$ cat src/rtl/hex_tx_pkg.sv
// Shared types and ASCII constants for the hex transmit formatter.
package hex_tx_pkg;

  typedef enum logic [1:0] {
    IDLE = 2'd0,
    HEX  = 2'd1,
    CR   = 2'd2,
    LF   = 2'd3
  } state_t;

  localparam logic [7:0] ASCII_CR = 8'h0D;
  localparam logic [7:0] ASCII_LF = 8'h0A;
  localparam logic [7:0] ASCII_0  = 8'h30;
  localparam logic [7:0] ASCII_A  = 8'h41;

endpackage

$ cat src/rtl/hex_nibble_to_ascii.sv
// Combinational map of a 4-bit value to its uppercase ASCII hex digit.
module hex_nibble_to_ascii
  import hex_tx_pkg::*;
(
  input  logic [3:0] nibble,
  output logic [7:0] ascii
);

  always_comb begin
    if (nibble < 4'd10) ascii = ASCII_0 + {4'h0, nibble};
    else                ascii = ASCII_A + {4'h0, nibble} - 8'd10;
  end

endmodule

$ cat src/rtl/hex_tx_formatter.sv
// Prints each accepted word as uppercase hex (MS nibble first), optionally
// followed by CR LF, one byte per transfer to the UART bridge.
module hex_tx_formatter
  import hex_tx_pkg::*;
#(
  parameter int DATA_WIDTH  = 32,
  parameter bit APPEND_CRLF = 1'b1
) (
  input  logic                  clk,
  input  logic                  rst,
  input  logic [DATA_WIDTH-1:0] word_din,
  input  logic                  word_vld,
  output logic                  word_rdy,
  output logic [7:0]            tx_din,
  output logic                  tx_vld,
  input  logic                  busy,
  output logic                  idle
);

  localparam int NCH   = DATA_WIDTH / 4;
  localparam int CNT_W = (NCH > 1) ? $clog2(NCH) : 1;

  state_t                state_q, state_d;
  logic [CNT_W-1:0]      cnt_q;
  logic [DATA_WIDTH-1:0] shreg_q;
  logic [7:0]            hex_char;
  logic                  accept;
  logic                  last_nib;

  hex_nibble_to_ascii u_nib (
    .nibble (shreg_q[DATA_WIDTH-1 -: 4]),
    .ascii  (hex_char)
  );

  assign accept   = (state_q == IDLE) && word_vld;
  assign last_nib = (cnt_q == CNT_W'(NCH - 1));
  assign idle     = (state_q == IDLE);

  // Outputs depend only on registered state, so they hold still under busy.
  always_comb begin
    state_d  = state_q;
    word_rdy = 1'b0;
    tx_vld   = 1'b0;
    tx_din   = 8'h00;
    case (state_q)
      IDLE: begin
        word_rdy = 1'b1;
        if (word_vld) state_d = HEX;
      end
      HEX: begin
        tx_vld = 1'b1;
        tx_din = hex_char;
        if (!busy && last_nib) state_d = APPEND_CRLF ? CR : IDLE;
      end
      CR: begin
        tx_vld = 1'b1;
        tx_din = ASCII_CR;
        if (!busy) state_d = LF;
      end
      LF: begin
        tx_vld = 1'b1;
        tx_din = ASCII_LF;
        if (!busy) state_d = IDLE;
      end
      default: state_d = IDLE;
    endcase
  end

  always_ff @(posedge clk) begin
    if (rst) begin
      state_q <= IDLE;
      cnt_q   <= '0;
      shreg_q <= '0;
    end else begin
      state_q <= state_d;
      if (accept) begin
        shreg_q <= word_din;
        cnt_q   <= '0;
      end else if (state_q == HEX && !busy && !last_nib) begin
        // Shift the next nibble into the MS position after each transfer.
        shreg_q <= shreg_q << 4;
        cnt_q   <= cnt_q + CNT_W'(1);
      end
    end
  end

endmodule

$ cat config.mk
export PLATFORM = ihp-sg13g2
export DESIGN_NAME = hex_tx_formatter
export DESIGN_NICKNAME = d
export VERILOG_FILES = /design/src/rtl/hex_tx_pkg.sv /design/src/rtl/hex_nibble_to_ascii.sv /design/src/rtl/hex_tx_formatter.sv
export SDC_FILE = /design/constraint.sdc
export NUM_CORES = 1
export LEC_CHECK = 0
export BUFFER_PORTS_ARGS = -buffer_cell sg13g2_buf_2
export CAP_MARGIN = 5
export CORE_MARGIN = 24
export CORE_UTILIZATION = 35
export CTS_CLUSTER_DIAMETER = 60
export CTS_CLUSTER_SIZE = 4
export DETAILED_ROUTE_END_ITERATION = 6
export PLACE_DENSITY = 0.64
export SYNTH_ARGS = -nofsm -noshare
export SYNTH_HDL_FRONTEND = slang
export SYNTH_HIERARCHICAL = 1
export SYNTH_SLANG_ARGS = --single-unit
$ cat constraint.sdc
create_clock -name clk -period 1.5 [get_ports clk]
set_input_delay 0 -clock clk [delete_from_list [all_inputs] [get_ports clk]]
set_output_delay 0 -clock clk [all_outputs]
set_load 0.01 [all_outputs]
==> results.toml, run 1 <==
[drt]
wl_metal2_mm = 4.10
route.metal3.wl_mm = 3.51
routed_wl_mm = 7.68
ant_nets = 0
route.metal4.wl_um = 74
wl_per_cell_um = 20.8
via_per_inst = 5.18
drtIter0Drc = 51
vias = 1910
first_pass_iters = 4
drcViolationCount = 0

[global_route]
grt_overflow_total = 0
grt_pass1_wl_mm = 12.2
antenna_found_initial = 0
grt_max_degree = 9
track_usage_pct = 4.61
grt_pass1_vias = 2028

[logic_synthesis]
syn_area_sq_um = 3870
synthCells = 236
avgSynthCellArea_sq_um = 16.4
yosysTopAreaCellShare_pct = 46.9
synth_most_common_cell = "dfrbpq_1"
synthTopCellsByArea = "dfrbpq_1 (47%), a221oi_1 (11%), a21oi_2 (7.5%)"
synth_cell_types = 28
yosysTopAreaCell = "dfrbpq_1"
yosys-top-cells-count = "dfrbpq_1 (37), inv_1 (34), nand2_1 (34)"
seq_area_frac_synth_pct = 46.9
ys_ff_latch = 37
yosys_warnings = 4
ys.flop_type = "dfrbpq_1"

[clock_network]
numCtsBuffers = 9
cts_setup_buffers = 0
clkTransAtPathRegs_ps = 40
clockRootBuffer = "buf_4"
hold_buffers = 33
tritoncts = "done"
clock_sinks = 37
cts-htree-levels = 3
cts_buffer_depth = 2
worstSkewPairLatency_ps = 230
post_cts_resize_count = 0

[flow_run]
cap_violations = 0

[sta]
skew_ps = 4.83
finalCriticalPeriod_ps = 1370
drv_fanout = 0
worst_pin_slew_ps = 342
hold_ws_ps = 11.8
period_share_pct = 91.5
slew_violations = 0
setup_tns_ps = 0
grt_setup_unrepaired = "false"
setup_violations = 0
fmax_mhz = 729
hold_viol_final = 0
relSlewSlack_pct = 86.4

[outcome]
outcome = "complete, no violations"

[floorplanning]
die_h_um = 153
dieArea_sq_um = 23400
fp-row-count = 27
taps = 0
core-area_sq_um = 10700
ios = 47
die_w_um = 153
initial_core_util_pct = 36.1

[worst_hold_path]
min_to = "cnt_q[0]"
min_path_cells = 4
min_path_type = "in -> reg"
min_from = "busy"

[critical_path]
rr_worst_depth = 6
setup.worst_path.class = "reg -> reg"
regToRegStartpoint = "state_q[1]"
arrival_ps = 1450
crit_required_ps = 1580
critPathMaxFanout = 8
endpoint_kind = "flop"
r2r_slack_ps = 130
setup.worst_path.start_class = "flop"
rr_endpoint = "shreg_q[14]"

[power_and_ir_drop]
power_density_nw_per_um2 = 437
p_leak_nw = 373
worst_ir_drop_vdd_mv = 3.44

[final_layout]
area_delta_synth_final_pct = 32.1
multi_input_area_sq_um = 1510
ff_latch_area_sq_um = 1810
n_antenna_cell = 0
drive_gt1_share_pct = 21.4
nFillCells = 675
layout.nets = 404

[place]
gp_congestion = 0.541
dp_hpwl_mm = 5.86
io_buffers = 45
critical path, stage by stage (launching register included):
cell and delay (ps):
dfrbpq_1 240, nor2_1 190, and2_1 220, buf_1 190, buf_1 170, a21oi_2 50, a221oi_1 160
layout by cell type (no fill, tap or decap), drive strengths merged:
cell and count:
a221oi 28, mux2 1, dlygate4sd3 33, nand2b 2, nand3 6, a21o 3, and2 6, nand2 34
a21oi 38, dfrbpq 37, nor3 4, and3 1, tielo 1, nor2b 7, tiehi 37, and4 1
nor4 1, buf 83, o21ai 3, nor2 4, or2 1, inv 37, xnor2 1
power breakdown:
part	switching [mW]	internal, mW
combinational	0.156	0.160
clock	0.233	0.226
sequential	0.0333	1.43
total	0.422	1.81
kinds of logic (layout without fill, tap and decap cells):
logic type      count (synthesis)  count (layout)  synth area share (%)
other cells                     2              38                 0.375
mux                             1               1                 0.469
compound gates                 72              72                  23.9
simple gates                   67              67                  14.3
buf+inv                        56             153                  13.7
xor+xnor                        1               1                 0.375
flops                          37              37                  46.9
routing by layer:
layer | global-route usage [%] | up-vias | part of all wire (%)
Metal4 | 0 | 0 | 0.96
Metal2 | 11.3 | 831 | 53
Metal1 | - | 1063 | -
Metal5 | 0 | - | 0
Metal3 | 7.58 | 16 | 46
through the flow:
stage                     instance area [sq um]  worst slack, ps  utilization, %  total power, mW  cells
after floorplan                            4130              416               -             1.67    272
after global routing                       5110             20.7            47.6             2.33    369
after global placement                     4430              268            41.2             1.73    324
final                                      5110              128            47.6             2.23    369
after detailed placement                   4430              134            41.2             1.74    324
after CTS                                  5110              125            47.6             2.25    369
worst max path at each step:
stage	start	endpoint
6_report	state_q[1]	shreg_q[14]
5_1_grt	state_q[1]	shreg_q[14]
4_1_cts	state_q[1]	shreg_q[14]
3_5_place_dp	state_q[1]	shreg_q[14]
3_3_place_gp	state_q[0]	shreg_q[9]
2_1_floorplan	state_q[0]	shreg_q[27]
layout make-up:
class | instances | share of cell area [%]
multi-input combinational | 141 | 29.6
timing repair buffer | 107 | 23.1
clock inverter | 3 | 0.319
tie | 38 | 5.40
inverter | 34 | 3.62
sequential | 37 | 35.5
clock buffer | 9 | 2.56
state kept, by name (all words and copies together), names as in the netlist:
register / count
cnt_q: 3
shreg_q: 32
state_q: 2
(Power assumes the default switching activity.)
==> run 2, diff against run 1 <==
- PLACE_DENSITY: 0.64 -> 0.51
==> run 2 against run 1 <==
Via count fell by 1.5%. First-iteration DRC count is 110% higher. Design area is 0.46% lower. Combinational power is 2% lower. Sequential share of layout area is 0.16 points higher. Sequential power barely moved. Critical path depth stayed put. Worst hold slack improved by 13 ps. Critical path type unchanged. Largest cell class unchanged.
==> results.toml, run 2 (same netlist as run 1, synthesis figures left out) <==
[global_route]
grt_pass1_vias = 2048
use_metal3_pct = 7.51
busiest_layer = "Metal2"
use_metal4_pct = 0.0965
gr-usage-metal2_pct = 11.7
track_usage_pct = 4.70
antenna_found_initial = 0
grt_max_degree = 9
grt_pass1_wl_mm = 12.5
grt_overflow_total = 0

[place]
io_buffers = 45
dp_hpwl_mm = 5.89
gp_congestion = 0.515
dpl_cell_area_sq_um = 4420

[sta]
worst_pin_slew_ps = 342
fmax_mhz = 776
finalCriticalPeriod_ps = 1290
hold_viol_final = 0
setup_tns_ps = 0
period_share_pct = 85.9
grt_setup_unrepaired = "false"
setup_violations = 0
drv_fanout = 0
slew_violations = 0
skew_ps = 6.08
relSlewSlack_pct = 86.4

[critical_path]
setup.worst_path.start_class = "flop"
arrival_ps = 1370
r2r_slack_ps = 210
regToRegStartpoint = "state_q[1]"
cp_slowest_cell = "dfrbpq_1"
endpoint_kind = "flop"
crit_required_ps = 1590
cp_cell_sequence = "nor2_1 > and2_1 > buf_2 > buf_1 > a21oi_2 > a221oi_1"
setup.worst_path.class = "reg -> reg"
rr_endpoint = "shreg_q[26]"
critical-path-top-delay-family = "simple AND/OR/NAND/NOR gates"
cp_num_buf_inv = 2
critPathMaxFanout = 8
rr_worst_depth = 6
slowest_delay_ps = 240

[floorplanning]
taps = 0
fp-row-count = 27
initial_core_util_pct = 36.1
ios = 47
die_h_um = 153
core-area_sq_um = 10700
die_w_um = 153
dieArea_sq_um = 23400

[worst_hold_path]
min_path_type = "in -> reg"
min_from = "busy"
min_path_cells = 4
min_to = "cnt_q[0]"

[outcome]
outcome = "complete, no violations"

[clock_network]
clkTransAtPathRegs_ps = 40
clockRootBuffer = "buf_4"
cts-htree-levels = 3
tritoncts = "done"
worstSkewPairLatency_ps = 230
cts_buffer_depth = 2
clock_sinks = 37
numCtsBuffers = 9

[drt]
drcViolationCount = 0
vias = 1882
ant_nets = 0
first_pass_iters = 4
routed_wl_mm = 7.65
via_per_inst = 5.11
drtIter0Drc = 109
wl_per_cell_um = 20.8

[final_layout]
final_common_cell = "buf_2"
area_delta_synth_final_pct = 31.5
regMostFlops = "shreg_q"
final_area_sq_um = 5090
n_antenna_cell = 0
post-route-util_pct = 47.4
largest_reg_flops = 32
final_cell_mix = "buf_2 (49), inv_1 (37), dfrbpq_1 (37), tiehi (37), nand2_1 (34)"
reg_top3 = "shreg_q: 32 flops, cnt_q: 3 flops, state_q: 2 flops"
nFillCells = 675
layout.nets = 403
drive_gt1_share_pct = 21.7

[flow_run]
cap_violations = 0

[power_and_ir_drop]
p_leak_nw = 375
power_density_nw_per_um2 = 438
worst_ir_drop_vdd_mv = 3.03
p_total_mw = 2.23
run 2: changes by cell type in the layout (fill, tap and decap cells not counted):
cell,delta
buf_8,-1
buf_2,+1
dlygate4sd3_1,-1
buf_4,+1
buf_1,-1
run 2: layer usage:
| metal | up-vias | routed length, um |
|---|---|---|
| Metal1 | 1060 | - |
| Metal2 | 810 | 4160 |
| Metal3 | 12 | 3410 |
| Metal4 | 0 | 79 |
| Metal5 | - | 0 |
run 2: final cells by class:
cell class / count / area (sq um) / area share (%)
clock buffer: 9 / 131 / 2.57
clock inverter: 3 / 16.3 / 0.321
inverter: 34 / 185 / 3.64
multi-input combinational: 141 / 1510 / 29.7
sequential: 37 / 1810 / 35.6
tie: 38 / 276 / 5.42
timing repair buffer: 106 / 1160 / 22.7
run 2: how the worst max path moves through the flow:
stage | start | endpoint | slack, ps | depth (start not counted)
after floorplan | state_q[0] | shreg_q[27] | 420 | 7
after global placement | state_q[0] | shreg_q[9] | 250 | 5
after detailed placement | state_q[1] | shreg_q[26] | 200 | 6
after CTS | state_q[1] | shreg_q[26] | 180 | 6
after global routing | state_q[1] | shreg_q[23] | 40 | 6
final | state_q[1] | shreg_q[26] | 210 | 6
run 2: power breakdown:
group          switching, mW  internal (mW)
sequential            0.0324           1.43
clock                  0.233          0.226
combinational          0.154          0.156
run 2: timing repair:
item	4_1_cts	5_1_grt
hold buffers	32	0
endpoints found under the hold margin	32	0
setup buffers	0	0
setup endpoints to repair	0	0
gates resized for setup	0	0
run 2: worst min-delay path, cell delays in order:
cell and delay [ps]:
buf_2 90, nor3_1 50, a21oi_1 40, nor3_1 30
run 2: stage by stage:
| step | worst slack, ps | cells | hold WS, ps |
|---|---|---|---|
| floorplan | 416 | 272 | 110 |
| global placement | 253 | 324 | 184 |
| detailed placement | 196 | 324 | 181 |
| CTS | 177 | 368 | 8.80 |
| global route | 36.6 | 368 | 20.1 |
| finish | 212 | 368 | 24.8 |
==> run 3, diff against run 2 <==
- CORE_ASPECT_RATIO: not set -> 1.75
==> run 3 against run 2 <==
Worst setup slack improved by 33 ps. Design area rose by 1.6%. Clock power barely moved. Critical path depth fell by 1. Global-route usage rose by 0.25 points. Maximum frequency rose by 2.6%. Sequential share of layout area fell by 0.58 points. Wire length rose by 4.4%. Sequential power barely moved. Power rose by 0.84%. Clock skew fell by 3.1 ps. Combinational power rose by 5%. Largest cell class unchanged.
==> results.toml, run 3 (same netlist as run 1, synthesis figures left out) <==
[outcome]
outcome = "complete, no violations"

[clock_network]
clock_sinks = 37
numCtsBuffers = 9
cts-htree-levels = 3
tritoncts = "done"
post_cts_resize_count = 0
worstSkewPairLatency_ps = 230
clockRootBuffer = "buf_4"
clkTransAtPathRegs_ps = 40
cts_buffer_depth = 2

[sta]
setup_violations = 0
relSlewSlack_pct = 87.8
finalCriticalPeriod_ps = 1260
hold_viol_final = 0
drv_fanout = 0
skew_ps = 2.99
layout_setup_ws_ps = 245
setup_tns_ps = 0
fmax_mhz = 797
period_share_pct = 83.7
slew_violations = 0
worst_pin_slew_ps = 306
grt_setup_unrepaired = "false"

[critical_path]
cp_cell_sequence = "nor2b_2 > and3_1 > buf_1 > a21oi_2 > a221oi_1"
setup.worst_path.start_class = "flop"
setup.worst_path.class = "reg -> reg"
slowest_delay_ps = 280
endpoint_kind = "flop"
cp_slowest_cell = "buf_1"
arrival_ps = 1340
crit_required_ps = 1580
critPathMaxFanout = 8
path_depth = 5
cp_num_buf_inv = 1
rr_worst_depth = 5
critical-path-top-delay-family = "simple AND/OR/NAND/NOR gates"

[final_layout]
area_delta_synth_final_pct = 33.7
nFillCells = 657
n_antenna_cell = 0
reg_top3 = "shreg_q: 32 flops, cnt_q: 3 flops, state_q: 2 flops"
drive_gt1_share_pct = 22.6
post-route-util_pct = 48.0
final_cell_mix = "buf_2 (51), inv_1 (37), dfrbpq_1 (37), tiehi (37)"
final_common_cell = "buf_2"
largest_reg_flops = 32
regMostFlops = "shreg_q"
layout.nets = 407

[floorplanning]
die_h_um = 187
taps = 0
fp-row-count = 36
core-area_sq_um = 10800
dieArea_sq_um = 23800
die_w_um = 127
ios = 47
initial_core_util_pct = 35.9

[power_and_ir_drop]
worst_ir_drop_vdd_mv = 3.37
power_density_nw_per_um2 = 434
p_leak_nw = 379

[drt]
vias = 1908
drtIter0Drc = 71
ant_nets = 0
first_pass_iters = 4
via_per_inst = 5.13
drcViolationCount = 0
wl_per_cell_um = 21.5
routed_wl_mm = 7.99

[place]
gp_congestion = 0.546
io_buffers = 45
pre_cts_ws_ps = 288
dp_hpwl_mm = 6.18

[flow_run]
cap_violations = 0

[worst_hold_path]
min_path_type = "in -> reg"
min_path_cells = 5

[global_route]
grt_pass1_wl_mm = 12.7
grt_overflow_total = 0
antenna_found_initial = 0
track_usage_pct = 4.95
grt_pass1_vias = 2093
grt_max_degree = 9
==> run 3: changes by cell type in the layout (fill, tap and decap cells not counted), sizes merged <==
cell / change
buf: +2
dlygate4sd3: +2
==> run 3: timing repair <==
action	in CTS	in global routing
setup buffers	0	0
hold endpoints to repair	32	1
hold buffers	33	1
==> run 3: final timing paths <==
check	slack, ps	endpoint	start
worst max-delay path	240	shreg_q[21]	state_q[1]
worst max register to register	240	shreg_q[21]	state_q[1]
worst min register to register	300	shreg_q[1]	shreg_q[1]
worst min-delay path	100	state_q[0]	word_vld
==> run 3: per-layer routing <==
layer / track usage [%] / wire length [um]
Metal5: 0 / 0
Metal4: 0 / 93
Metal3: 6.97 / 3220
Metal2: 13.6 / 4680
==> run 3: stage by stage <==
step	instance area (sq um)	power [mW]	hold slack, ps	instances
floorplan	4130	1.67	110	272
global placement	4470	1.75	182	326
detailed placement	4470	1.75	183	326
CTS	5150	2.27	0.367	371
global route	5170	2.35	119	372
finish	5170	2.25	103	372
==> run 3: final cells by class <==
class	count	area (sq um)	share of cell area (%)
Sequential cell	37	1810	35.1
Multi-Input combinational cell	141	1510	29.2
Timing Repair Buffer	110	1240	24.0
Tie cell	38	276	5.33
Inverter	34	185	3.58
Clock buffer	9	131	2.53
Clock inverter	3	16.3	0.316
==> run 3: power by group <==
part | internal, mW | switching, mW
clock network | 0.226 | 0.235
registers | 1.43 | 0.0341
logic | 0.167 | 0.158
total | 1.82 | 0.427
==> run 3: worst reg2reg max path: stages (launching register included) <==
cell and delay [ps]:
dfrbpq_1 240, nor2b_2 100, and3_1 210, buf_1 280
a21oi_2 110, a221oi_1 170
